[src/rtl/conv_result_writer.sv]
`default_nettype none
// ============================================================================
// Module   : conv_result_writer
// Serialises one PE result tile per handshake into an output BRAM, element 0 first.
// Revision : 1.0
// ============================================================================
module conv_result_writer #(
    parameter int NUM_ELEMS  = 4,
    parameter int ELEM_WIDTH = 20,
    parameter int DOUT_WIDTH = 8,
    parameter int ADDR_WIDTH = 15,
    parameter int DEPTH      = 32768,
    parameter int SATURATE   = 1
) (
    input  logic                            clk,
    input  logic                            reset,
    input  logic [NUM_ELEMS*ELEM_WIDTH-1:0] in_data,
    input  logic                            in_valid,
    output logic                            in_ready,
    output logic                            bram_en,
    output logic                            bram_we,
    output logic [ADDR_WIDTH-1:0]           bram_addr,
    output logic [DOUT_WIDTH-1:0]           bram_din,
    output logic                            done,
    output logic                            sat_flag,
    output logic [15:0]                     tile_count
);

    localparam int c_IDX_W = $clog2(NUM_ELEMS + 1);

    typedef enum logic [1:0] {
        S_IDLE  = 2'd0,
        S_WRITE = 2'd1,
        S_DONE  = 2'd2
    } state_t;

    state_t                          r_state;
    state_t                          w_state_nxt;
    logic [NUM_ELEMS*ELEM_WIDTH-1:0] r_data;
    logic [NUM_ELEMS*ELEM_WIDTH-1:0] w_data_nxt;
    logic [c_IDX_W-1:0]              r_idx;
    logic [c_IDX_W-1:0]              w_idx_nxt;
    logic [ADDR_WIDTH-1:0]           r_ptr;
    logic [ADDR_WIDTH-1:0]           w_ptr_nxt;
    logic [ADDR_WIDTH-1:0]           w_ptr_inc;

    logic                            r_in_ready;
    logic                            w_in_ready_nxt;
    logic                            r_we;
    logic                            w_we_nxt;
    logic [ADDR_WIDTH-1:0]           r_addr;
    logic [ADDR_WIDTH-1:0]           w_addr_nxt;
    logic [DOUT_WIDTH-1:0]           r_din;
    logic [DOUT_WIDTH-1:0]           w_din_nxt;
    logic                            r_done;
    logic                            w_done_nxt;
    logic                            r_sat;
    logic                            w_sat_nxt;
    logic [15:0]                     r_tiles;
    logic [15:0]                     w_tiles_nxt;

    logic [NUM_ELEMS*ELEM_WIDTH-1:0] w_src;
    logic [ELEM_WIDTH-1:0]           w_elems [NUM_ELEMS];
    logic [c_IDX_W-1:0]              w_sel_idx;
    logic [ELEM_WIDTH-1:0]           w_elem;
    logic [DOUT_WIDTH-1:0]           w_conv;
    logic                            w_clamp;

    // Element 0 is written on the handshake edge straight from the input bus.
    assign w_src     = (r_state == S_IDLE) ? in_data : r_data;
    assign w_sel_idx = (r_state == S_IDLE) ? '0 : r_idx;

    for (genvar k = 0; k < NUM_ELEMS; k++) begin : g_unpack
        assign w_elems[k] = w_src[(NUM_ELEMS-1-k)*ELEM_WIDTH +: ELEM_WIDTH];
    end

    always_comb begin
        w_elem = w_elems[0];
        for (int k = 0; k < NUM_ELEMS; k++) begin
            if (w_sel_idx == c_IDX_W'(k)) begin
                w_elem = w_elems[k];
            end
        end
    end

    if (ELEM_WIDTH > DOUT_WIDTH) begin : g_narrow
        logic [ELEM_WIDTH-DOUT_WIDTH:0] w_upper;
        logic                           w_in_range;

        // In range when every bit above the output sign bit repeats it.
        assign w_upper    = w_elem[ELEM_WIDTH-1:DOUT_WIDTH-1];
        assign w_in_range = (&w_upper) | ~(|w_upper);

        if (SATURATE != 0) begin : g_sat
            assign w_conv  = w_in_range ? w_elem[DOUT_WIDTH-1:0]
                           : (w_elem[ELEM_WIDTH-1] ? {1'b1, {(DOUT_WIDTH-1){1'b0}}}
                                                   : {1'b0, {(DOUT_WIDTH-1){1'b1}}});
            assign w_clamp = ~w_in_range;
        end else begin : g_wrap
            assign w_conv  = w_elem[DOUT_WIDTH-1:0];
            assign w_clamp = 1'b0;
        end
    end else begin : g_extend
        assign w_conv  = DOUT_WIDTH'($signed(w_elem));
        assign w_clamp = 1'b0;
    end

    assign w_ptr_inc = (r_ptr == ADDR_WIDTH'(DEPTH - 1)) ? '0 : r_ptr + ADDR_WIDTH'(1);

    always_comb begin
        w_state_nxt    = r_state;
        w_data_nxt     = r_data;
        w_idx_nxt      = r_idx;
        w_ptr_nxt      = r_ptr;
        w_in_ready_nxt = r_in_ready;
        w_we_nxt       = 1'b0;
        w_addr_nxt     = r_addr;
        w_din_nxt      = r_din;
        w_done_nxt     = 1'b0;
        w_sat_nxt      = r_sat;
        w_tiles_nxt    = r_tiles;

        case (r_state)
            S_IDLE: begin
                w_in_ready_nxt = 1'b1;
                if (in_valid && r_in_ready) begin
                    w_data_nxt     = in_data;
                    w_idx_nxt      = c_IDX_W'(1);
                    w_in_ready_nxt = 1'b0;
                    w_we_nxt       = 1'b1;
                    w_addr_nxt     = r_ptr;
                    w_din_nxt      = w_conv;
                    w_ptr_nxt      = w_ptr_inc;
                    w_sat_nxt      = r_sat | w_clamp;
                    w_state_nxt    = S_WRITE;
                end
            end
            S_WRITE: begin
                if (r_idx == c_IDX_W'(NUM_ELEMS)) begin
                    w_done_nxt  = 1'b1;
                    w_tiles_nxt = r_tiles + 16'd1;
                    w_state_nxt = S_DONE;
                end else begin
                    w_we_nxt   = 1'b1;
                    w_addr_nxt = r_ptr;
                    w_din_nxt  = w_conv;
                    w_ptr_nxt  = w_ptr_inc;
                    w_sat_nxt  = r_sat | w_clamp;
                    w_idx_nxt  = r_idx + c_IDX_W'(1);
                end
            end
            S_DONE: begin
                w_in_ready_nxt = 1'b1;
                w_state_nxt    = S_IDLE;
            end
            default: begin
                w_in_ready_nxt = 1'b1;
                w_state_nxt    = S_IDLE;
            end
        endcase
    end

    always_ff @(posedge clk) begin
        if (reset) begin
            r_state    <= S_IDLE;
            r_data     <= '0;
            r_idx      <= '0;
            r_ptr      <= '0;
            r_in_ready <= 1'b1;
            r_we       <= 1'b0;
            r_addr     <= '0;
            r_din      <= '0;
            r_done     <= 1'b0;
            r_sat      <= 1'b0;
            r_tiles    <= '0;
        end else begin
            r_state    <= w_state_nxt;
            r_data     <= w_data_nxt;
            r_idx      <= w_idx_nxt;
            r_ptr      <= w_ptr_nxt;
            r_in_ready <= w_in_ready_nxt;
            r_we       <= w_we_nxt;
            r_addr     <= w_addr_nxt;
            r_din      <= w_din_nxt;
            r_done     <= w_done_nxt;
            r_sat      <= w_sat_nxt;
            r_tiles    <= w_tiles_nxt;
        end
    end

    assign in_ready   = r_in_ready;
    assign bram_en    = r_we;
    assign bram_we    = r_we;
    assign bram_addr  = r_addr;
    assign bram_din   = r_din;
    assign done       = r_done;
    assign sat_flag   = r_sat;
    assign tile_count = r_tiles;

endmodule
`default_nettype wire

[config.mk]
export PLATFORM = ihp-sg13g2
export DESIGN_NAME = conv_result_writer
export DESIGN_NICKNAME = d
export VERILOG_FILES = /design/src/rtl/conv_result_writer.sv
export SDC_FILE = /design/constraint.sdc
export NUM_CORES = 1
export LEC_CHECK = 0
export BUFFER_PORTS_ARGS = -buffer_cell sg13g2_buf_2
export CAP_MARGIN = 40
export CORE_MARGIN = 25
export CORE_UTILIZATION = 61
export CTS_CLUSTER_DIAMETER = 150
export DETAILED_ROUTE_END_ITERATION = 12
export PLACE_DENSITY = 0.94
export SYNTH_ARGS = -nofsm -noshare
export SYNTH_HDL_FRONTEND = slang
export SYNTH_SLANG_ARGS = --single-unit
[constraint.sdc]
create_clock -name clk -period 4.9 [get_ports clk]
set_input_delay 0.98 -clock clk [delete_from_list [all_inputs] [get_ports clk]]
set_output_delay 0.98 -clock clk [all_outputs]
set_load 0.02 [all_outputs]
==> results of run 1 <==
flip-flops by register name, indices dropped and copies added (netlist names):
register,flops
r_data,80
tile_count,16
bram_addr,15
r_ptr,15
bram_din,8
r_idx,3
r_state,2
bram_en,1
done,1
in_ready,1
sat_flag,1
report_power, final:
group | switching [mW] | internal (mW)
clock | 0.417 | 0.976
sequential | 0.0275 | 1.66
combinational | 0.174 | 0.0985
total | 0.618 | 2.73
worst max-delay path, cell delays in order, from the launching register on:
cell	delay, ns
dfrbpq_1	0.25
buf_1	0.20
nand2b_1	0.17
buf_1	0.19
o21ai_1	0.18
o21ai_1	0.12
a221oi_1	0.22
and4_1	0.21
a22oi_1	0.09
o21ai_1	0.42
a221oi_1	0.19
metal layers:
| metal | global-route usage | share of wire | vias up |
|---|---|---|---|
| Metal5 | 0 | 0.000066 | - |
| Metal4 | 0.00360 | 0.064 | 2 |
| Metal3 | 0.148 | 0.41 | 357 |
| Metal2 | 0.275 | 0.53 | 3138 |
| Metal1 | - | - | 3554 |
layout by cell type (no fill, tap or decap), types with 8 or more instances in the layout:
| cell type | count |
|---|---|
| xnor2_1 | 14 |
| buf_1 | 79 |
| and2_1 | 10 |
| nand4_1 | 11 |
| nor2b_1 | 15 |
| a21oi_1 | 109 |
| nor2_1 | 57 |
| a21o_1 | 8 |
| xor2_1 | 12 |
| buf_16 | 16 |
| nor3_1 | 13 |
| dfrbpq_1 | 143 |
| inv_1 | 45 |
| nor4_1 | 11 |
| nand2_1 | 210 |
| nand3_1 | 17 |
| buf_2 | 126 |
| nand2b_1 | 10 |
| buf_8 | 33 |
| a221oi_1 | 38 |
| o21ai_1 | 35 |
| tiehi | 143 |
kinds of logic after synthesis:
group | Yosys count | share of synthesized area
AOI/OAI and AO/OA | 198 | 0.152
xor gates and xnor gates | 26 | 0.0281
buffers and inverters | 98 | 0.0565
DFF | 143 | 0.521
muxes | 7 | 0.00945
other | 1 | 0.000540
and+or+nand+nor | 381 | 0.232
final cells by class:
type,count,area [µm²],share of cell area
flip-flops and latches,143,7010,0.408
multi-input cells,612,5670,0.330
repair buffers,205,1720,0.0999
clock buffers,49,1500,0.0875
tie cells,143,1040,0.0604
inverters,31,171,0.00992
clock inverters,15,81.6,0.00475
final timing paths:
kind / from / end / slack, ns / cells past startpoint
worst min register to register: sat_flag / sat_flag / 0.28 / 2
worst max register to register: r_idx[0] / bram_din[6] / 2.49 / 10
worst min-delay path: sat_flag / sat_flag / 0.28 / 2
worst max-delay path: r_idx[0] / bram_din[6] / 2.49 / 10
synthesized netlist by cell type (all sizes together):
cell type,n
dfrbpq,143
nand2b,10
xnor2,14
mux2,7
a21o,8
tiehi,1
and3,3
a221oi,38
nand2,210
nor4,13
o21ai,35
or3,1
nor3,15
nand3,17
or2,6
xor2,12
nor2,59
nand4,11
inv,31
nand3b,7
nor2b,15
a21oi,110
and4,4
buf,67
a22oi,7
and2,10
==> flow_metrics.py, run 1 <==
metrics = {
    "layout": {
        "final_util": 0.809,
        "nFillCells": 851,
        "areaGrowthSynthToFinish_pct": 27.8,
        "fin_area_um2": 17200,
        "instances_no_fill": 1198,
        "diodes": 0,
        "drive_gt1_frac": 0.153,
        "finalNetCount": 1268,
    },
    "sta": {
        "slew_headroom": 0.805,
        "worst_slack_ns": 2.49,
        "max_freq_mhz": 415,
        "hold_ws_ns": 0.284,
        "drv_fanout": 1,
        "fin_setup_tns_ns": 0,
        "setup_viol": 0,
        "fin_crit_sh": 0.492,
        "max_slew.worst_pin.slew_ns": 0.488,
        "hold_violations": 0,
        "rsz0062_at_grt": "no",
        "fin_worst_skew_ns": 0.00511,
        "finalCriticalPeriod_ns": 2.41,
        "slew_violations": 0,
    },
    "detailed_routing": {
        "dr_wl_metal3_um": 12300,
        "vias_per_cell": 5.89,
        "drc_errors": 0,
        "ant_nets": 0,
        "wl_per_cell_um": 25.3,
        "wl_metal2_um": 16100,
        "dr.first_iter.drc_count": 604,
        "vias": 7051,
        "wl_metal4_um": 1950,
        "drt-total-wl_um": 30300,
        "first_pass_iters": 5,
    },
    "floorplan": {
        "initial_core_util": 0.633,
        "fp.dieArea_um2": 39400,
        "row_count": 38,
        "taps": 0,
        "core_um2": 21200,
        "die_y_um": 198,
        "pin_count": 127,
        "fp.dieW_um": 198,
    },
    "cts": {
        "clk_path_buf_depth": 3,
        "cts_resized": 0,
        "h-tree-depth": 5,
        "cts_tree": "built",
        "postCtsSetupRepairBufs": 0,
        "cts_hold_buffers": 0,
        "numCtsBuffers": 49,
        "clk-insertion-delay-late_ns": 0.37,
        "cts-root-buf": "buf_8",
        "clock-sinks": 143,
        "clk_pin_slew_ns": 0.03,
    },
    "logic_synthesis": {
        "yosysWarnings": 1,
        "yosys-top-cells-area": "dfrbpq_1 52%, nand2_1 11%, a21oi_1 7.4%",
        "synth_area_um2": 13400,
        "postSynthCellCount": 854,
        "ys_seq_elements": 143,
        "synth_top_cell_by_area": "dfrbpq_1",
        "post_synth_num_cell_types": 34,
        "yosysSeqAreaShare": 0.521,
        "syn-mean-instance-area_um2": 15.7,
        "netlist.area_leader.share": 0.521,
    },
    "pwr": {
        "p_leak_nw": 367,
        "power_mw": 3.35,
        "irDropWorstVdd_uv": 4870,
        "powerDensity_nw_per_um2": 195,
    },
    "global_routing": {
        "grt_pass1_vias": 7042,
        "overflow": 0,
        "grt_max_degree": 17,
        "grt_antenna_before_repair": 0,
        "grt_pass1_wl_um": 47100,
        "track_usage": 0.103,
    },
    "placement": {
        "gp_congestion": 0.536,
        "placement.cell_area_um2": 15600,
        "hpwl_um": 22400,
        "io_buffers": 126,
        "pre_cts_slack_ns": 2.45,
        "place_inst": 1134,
    },
    "min_path": {
        "holdCritPathClass": "reg2reg",
    },
    "setup_path": {
        "critical_path_class": "reg2reg",
        "start_kind": "flip-flop",
        "worst-path-max-fanout": 8,
        "cp.arrival_ns": 2.62,
        "cp.required_ns": 5.11,
        "crit_path_end_kind": "flip-flop",
    },
    "run_status": {
        "status": "finished, violations left",
        "violations": "fanout limit",
    },
    "job": {
        "maxCapViolCount": 0,
    },
}
Power figures use the tool's default switching activity.
==> run 2: changes to the inputs <==
CORE_UTILIZATION = 57   (was 61)
PLACE_DENSITY = 0.89   (was 0.94)
clock period = 2.5 ns   (was 4.9 ns; I/O delays follow)
==> run 2 against run 1 <==
Effect of this change:
- the flow still finishes with violations (fanout limit)
- total power rose by 96%
- final cell count about the same
- global-route usage is 0.80 points lower
- sequential power rose by 96%
- via count fell by 2.5%
- core utilization decreased by 6.7 points
- sequential share of layout area about the same
- highest routed layer unchanged
- count of clock-buffer cells in the layout did not move
==> flow_metrics.py, run 2 (synthesis results as in run 1) <==
metrics = {
    "global_routing": {
        "grt_pass1_vias": 6942,
        "grt_pass1_wl_um": 45900,
        "grt_antenna_before_repair": 0,
        "grt_max_degree": 17,
        "overflow": 0,
        "track_usage": 0.0951,
    },
    "placement": {
        "hpwl_um": 23500,
        "gp_congestion": 0.526,
        "io_buffers": 126,
        "place_inst": 1133,
    },
    "layout": {
        "finalNetCount": 1267,
        "largest_reg_flops": 80,
        "drive_gt1_frac": 0.154,
        "instances_no_fill": 1197,
        "largest-register": "r_data",
        "final_common_cell": "nand2_1",
        "areaGrowthSynthToFinish_pct": 27.8,
        "final_cell_mix": "210 x nand2_1, 143 x dfrbpq_1, 143 x tiehi",
        "final_util": 0.742,
        "diodes": 0,
    },
    "setup_path": {
        "start_kind": "flip-flop",
        "startpoint": "r_idx[0]",
        "crit_path_end_kind": "flip-flop",
        "regToRegStartpoint": "r_idx[0]",
        "cp.arrival_ns": 2.42,
        "cp.required_ns": 2.70,
        "worst-path-max-fanout": 8,
        "critical_path_class": "reg2reg",
    },
    "floorplan": {
        "die_y_um": 204,
        "fp.dieArea_um2": 41400,
        "row_count": 40,
        "fp.dieW_um": 204,
        "initial_core_util": 0.581,
        "pin_count": 127,
        "core_um2": 23200,
        "taps": 0,
    },
    "min_path": {
        "min_from": "bram_addr[3]",
        "holdCritPathClass": "reg2reg",
    },
    "sta": {
        "slew_violations": 0,
        "max_slew.worst_pin.slew_ns": 0.512,
        "fin_crit_sh": 0.888,
        "fin_worst_skew_ns": 0.0263,
        "drv_fanout": 1,
        "finalCriticalPeriod_ns": 2.22,
        "fin_setup_tns_ns": 0,
        "slew_headroom": 0.796,
        "rsz0062_at_grt": "no",
        "max_freq_mhz": 450,
        "hold_violations": 0,
        "setup_viol": 0,
    },
    "cts": {
        "clk_pin_slew_ns": 0.03,
        "clk_path_buf_depth": 3,
        "clk-insertion-delay-late_ns": 0.38,
        "cts_hold_buffers": 0,
        "cts_tree": "built",
        "postCtsSetupRepairBufs": 0,
        "cts_resized": 0,
        "cts-root-buf": "buf_8",
        "h-tree-depth": 5,
        "numCtsBuffers": 49,
        "clock-sinks": 143,
    },
    "detailed_routing": {
        "vias": 6878,
        "dr_wl_metal3_um": 12000,
        "drc_errors": 0,
        "drt-total-wl_um": 29600,
        "first_pass_iters": 5,
        "wl_per_cell_um": 24.7,
        "vias_per_cell": 5.75,
        "wl_metal2_um": 16000,
        "wl_metal4_um": 1340,
        "ant_nets": 0,
        "dr.first_iter.drc_count": 550,
    },
    "job": {
        "maxCapViolCount": 0,
    },
    "pwr": {
        "irDropWorstVdd_uv": 13100,
        "power_mw": 6.57,
        "p_leak_nw": 478,
        "powerDensity_nw_per_um2": 383,
    },
    "run_status": {
        "violations": "fanout limit",
        "status": "finished, violations left",
    },
}
## run 2: cell count changes in the layout (fill, tap and decap cells not counted)
cell	before	now
buf_1	79	77
buf_2	126	127
## run 2: final timing paths
path                  end  slack [ns]  cells past startpoint
max           bram_din[6]        0.28                     10
min          bram_addr[3]        0.29                      2
max reg2reg   bram_din[6]        0.28                     10
min reg2reg  bram_addr[3]        0.29                      2
## run 2: per-layer routing
metal	vias up	part of all wire	GRT usage
Metal5	-	0.0055	0
Metal4	17	0.045	0
Metal3	251	0.41	0.141
Metal2	3063	0.54	0.252
Metal1	3547	-	-
## run 2: report_power, final
group | switching, mW | internal [mW] | total [mW]
clock network | 0.830 | 1.91 | 2.74
registers | 0.0530 | 3.25 | 3.30
logic | 0.337 | 0.194 | 0.531
total | 1.22 | 5.35 | 6.57
## run 2: critical path, cell delays in order (launching register included)
cell	delay [ns]
dfrbpq_1	0.23
buf_2	0.15
nand2b_1	0.24
buf_1	0.16
nor4_1	0.24
o21ai_1	0.14
a21o_1	0.15
nor4_1	0.16
nand4_1	0.16
o21ai_1	0.25
a221oi_1	0.19
## run 2: through the flow
| step | hold WS [ns] | setup slack, ns | instance area, µm² |
|---|---|---|---|
| final | 0.293 | 0.280 | 17200 |
| after CTS | 0.280 | 0.337 | 17200 |
| after global routing | 0.237 | 0.0896 | 17200 |
| after detailed placement | 0.287 | 0.338 | 15600 |
| after floorplan | 0.275 | 0.876 | 14500 |
| after global placement | 0.276 | 0.460 | 15600 |
## run 2: cell type report
type	instances	area (µm²)
clock buffers	49	1500
clock inverters	15	81.6
fillers	1054	5970
inverters	31	171
multi-input cells	612	5670
flip-flops and latches	143	7010
tie cells	143	1040
repair buffers	204	1710
==> run 3: changes to the inputs <==
CORE_UTILIZATION = 29   (was 57)
PLACE_DENSITY = 0.54   (was 0.89)
==> run 3 against run 2 <==
Effect of this change:
- the flow still finishes with violations (fanout limit)
- die area grew 70%
- sequential share of layout area shrank 0.077 points
- critical path depth shrank 1
- via count shrank 4.8%
- routed wire length grew 8.5%
- clock skew shrank 0.016 ns
- core utilization shrank 36 points
- sequential cell count is the same
- design area grew 0.19%
- total power grew 0.17%
- combinational power is essentially flat
- critical path type unchanged
==> flow_metrics.py, run 3 (synthesis results as in run 1) <==
metrics = {
    "setup_path": {
        "cp.arrival_ns": 2.26,
        "worst-path-max-fanout": 8,
        "critical_path_class": "reg2reg",
        "regToRegStartpoint": "r_idx[0]",
        "crit_family": "simple AND/OR/NAND/NOR gates",
        "cp.required_ns": 2.72,
        "critPathBufInv": 2,
        "crit_path_end_kind": "flip-flop",
        "cp_slowest_cell": "nor3_2",
        "max_stage_delay_ns": 0.28,
        "startpoint": "r_idx[0]",
        "ff2ff_setup_slack_ns": 0.47,
        "start_kind": "flip-flop",
        "cp_cell_sequence": "buf_1 > nand2_1 > nor3_2 > buf_4 > a22oi_1 > nor4_1 > nand3_1 > or2_1 > a221oi_1",
    },
    "placement": {
        "hpwl_um": 25900,
        "gp_congestion": 0.514,
        "io_buffers": 126,
    },
    "global_routing": {
        "grt_pass1_wl_um": 48500,
        "grt_antenna_before_repair": 0,
        "overflow": 0,
        "track_usage": 0.0612,
        "grt_max_degree": 17,
        "grt_pass1_vias": 6846,
    },
    "cts": {
        "cts_resized": 0,
        "h-tree-depth": 5,
        "cts-root-buf": "buf_8",
        "clk-insertion-delay-late_ns": 0.37,
        "clock-sinks": 143,
        "clk_path_buf_depth": 3,
        "cts_tree": "built",
        "numCtsBuffers": 49,
        "cts_hold_buffers": 0,
        "clk_pin_slew_ns": 0.03,
    },
    "layout": {
        "nFillCells": 2972,
        "final_util": 0.379,
        "final_cell_mix": "210 x nand2_1, 143 x dfrbpq_1, 143 x tiehi",
        "seqCellArea_um2": 7010,
        "largest-register": "r_data",
        "final_common_cell": "nand2_1",
        "finalNetCount": 1268,
        "multi_input_area_um2": 5670,
        "largest_reg_flops": 80,
        "diodes": 0,
        "drive_gt1_frac": 0.156,
        "areaGrowthSynthToFinish_pct": 28.0,
    },
    "detailed_routing": {
        "ant_nets": 0,
        "first_pass_iters": 4,
        "drc_errors": 0,
        "wl_per_cell_um": 26.8,
        "dr.first_iter.drc_count": 339,
        "drt-total-wl_um": 32100,
        "vias": 6550,
        "vias_per_cell": 5.47,
    },
    "floorplan": {
        "die_y_um": 265,
        "taps": 0,
        "core_um2": 45400,
        "initial_core_util": 0.296,
        "pin_count": 127,
        "fp.dieW_um": 265,
        "fp.dieArea_um2": 70400,
        "row_count": 56,
    },
    "sta": {
        "hold_ws_ns": 0.290,
        "max_freq_mhz": 491,
        "finalCriticalPeriod_ns": 2.03,
        "drv_fanout": 1,
        "fin_worst_skew_ns": 0.0101,
        "max_slew.worst_pin.slew_ns": 0.382,
        "rsz0062_at_grt": "no",
        "setup_viol": 0,
        "hold_violations": 0,
        "fin_setup_tns_ns": 0,
        "slew_violations": 0,
        "slew_headroom": 0.848,
        "fin_crit_sh": 0.814,
    },
    "run_status": {
        "violations": "fanout limit",
        "status": "finished, violations left",
    },
    "job": {
        "maxCapViolCount": 0,
    },
    "pwr": {
        "powerDensity_nw_per_um2": 383,
        "p_leak_nw": 1830,
        "irDropWorstVdd_uv": 12800,
    },
    "min_path": {
        "min_from": "bram_addr[13]",
        "holdCritPathClass": "reg2reg",
    },
}
-- run 3: cell types whose count changed in the layout (fill, tap and decap cells not counted) --
cell	change
buf_2	+1
buf_4	+1
buf_8	+1
buf_1	-2
-- run 3: path summary, 6_finish.rpt --
path,endpoint,cells past startpoint
worst max-delay path,bram_din[2],9
worst min register to register,bram_addr[13],2
worst min-delay path,bram_addr[13],2
worst max register to register,bram_din[2],9
-- run 3: worst register-to-register path: stages (launching register included) --
cell      delay, ns
dfrbpq_1       0.23
buf_1          0.19
nand2_1        0.14
nor3_2         0.28
buf_4          0.21
a22oi_1        0.10
nor4_1         0.18
nand3_1        0.14
or2_1          0.25
a221oi_1       0.17
-- run 3: metrics by stage --
step / power, mW / cells / setup slack, ns / cell area (µm²)
after floorplan: 3.66 / 996 / 0.876 / 14500
after global placement: 3.86 / 1133 / 0.299 / 15600
after detailed placement: 3.86 / 1133 / 0.269 / 15600
after CTS: 6.64 / 1197 / 0.255 / 17200
after global routing: 6.84 / 1198 / 0.252 / 17200
final: 6.59 / 1198 / 0.465 / 17200
-- run 3: per-layer routing --
metal	vias up	track usage	routed length [µm]
Metal1	3555	-	-
Metal2	2918	0.146	16700
Metal3	77	0.103	14900
Metal4	0	0	491
Metal5	-	0	0
-- run 3: power by group --
part           internal [mW]  switching [mW]  total (mW)
clock network           1.91           0.839        2.75
registers               3.25          0.0533        3.30
logic                  0.194           0.338       0.532
total                   5.35            1.23        6.59
-- run 3: what timing repair did --
action | CTS | global route
endpoints found under the setup margin | 0 | 4
setup buffers | 0 | 1
endpoints found under the hold margin | 0 | 0
-- run 3: area by class of cell --
cell class	instances	share of cell area
flip-flops and latches	143	0.407
multi-input cells	612	0.329
repair buffers	205	0.101
clock buffers	49	0.0874
tie cells	143	0.0603
inverters	31	0.00991
clock inverters	15	0.00474
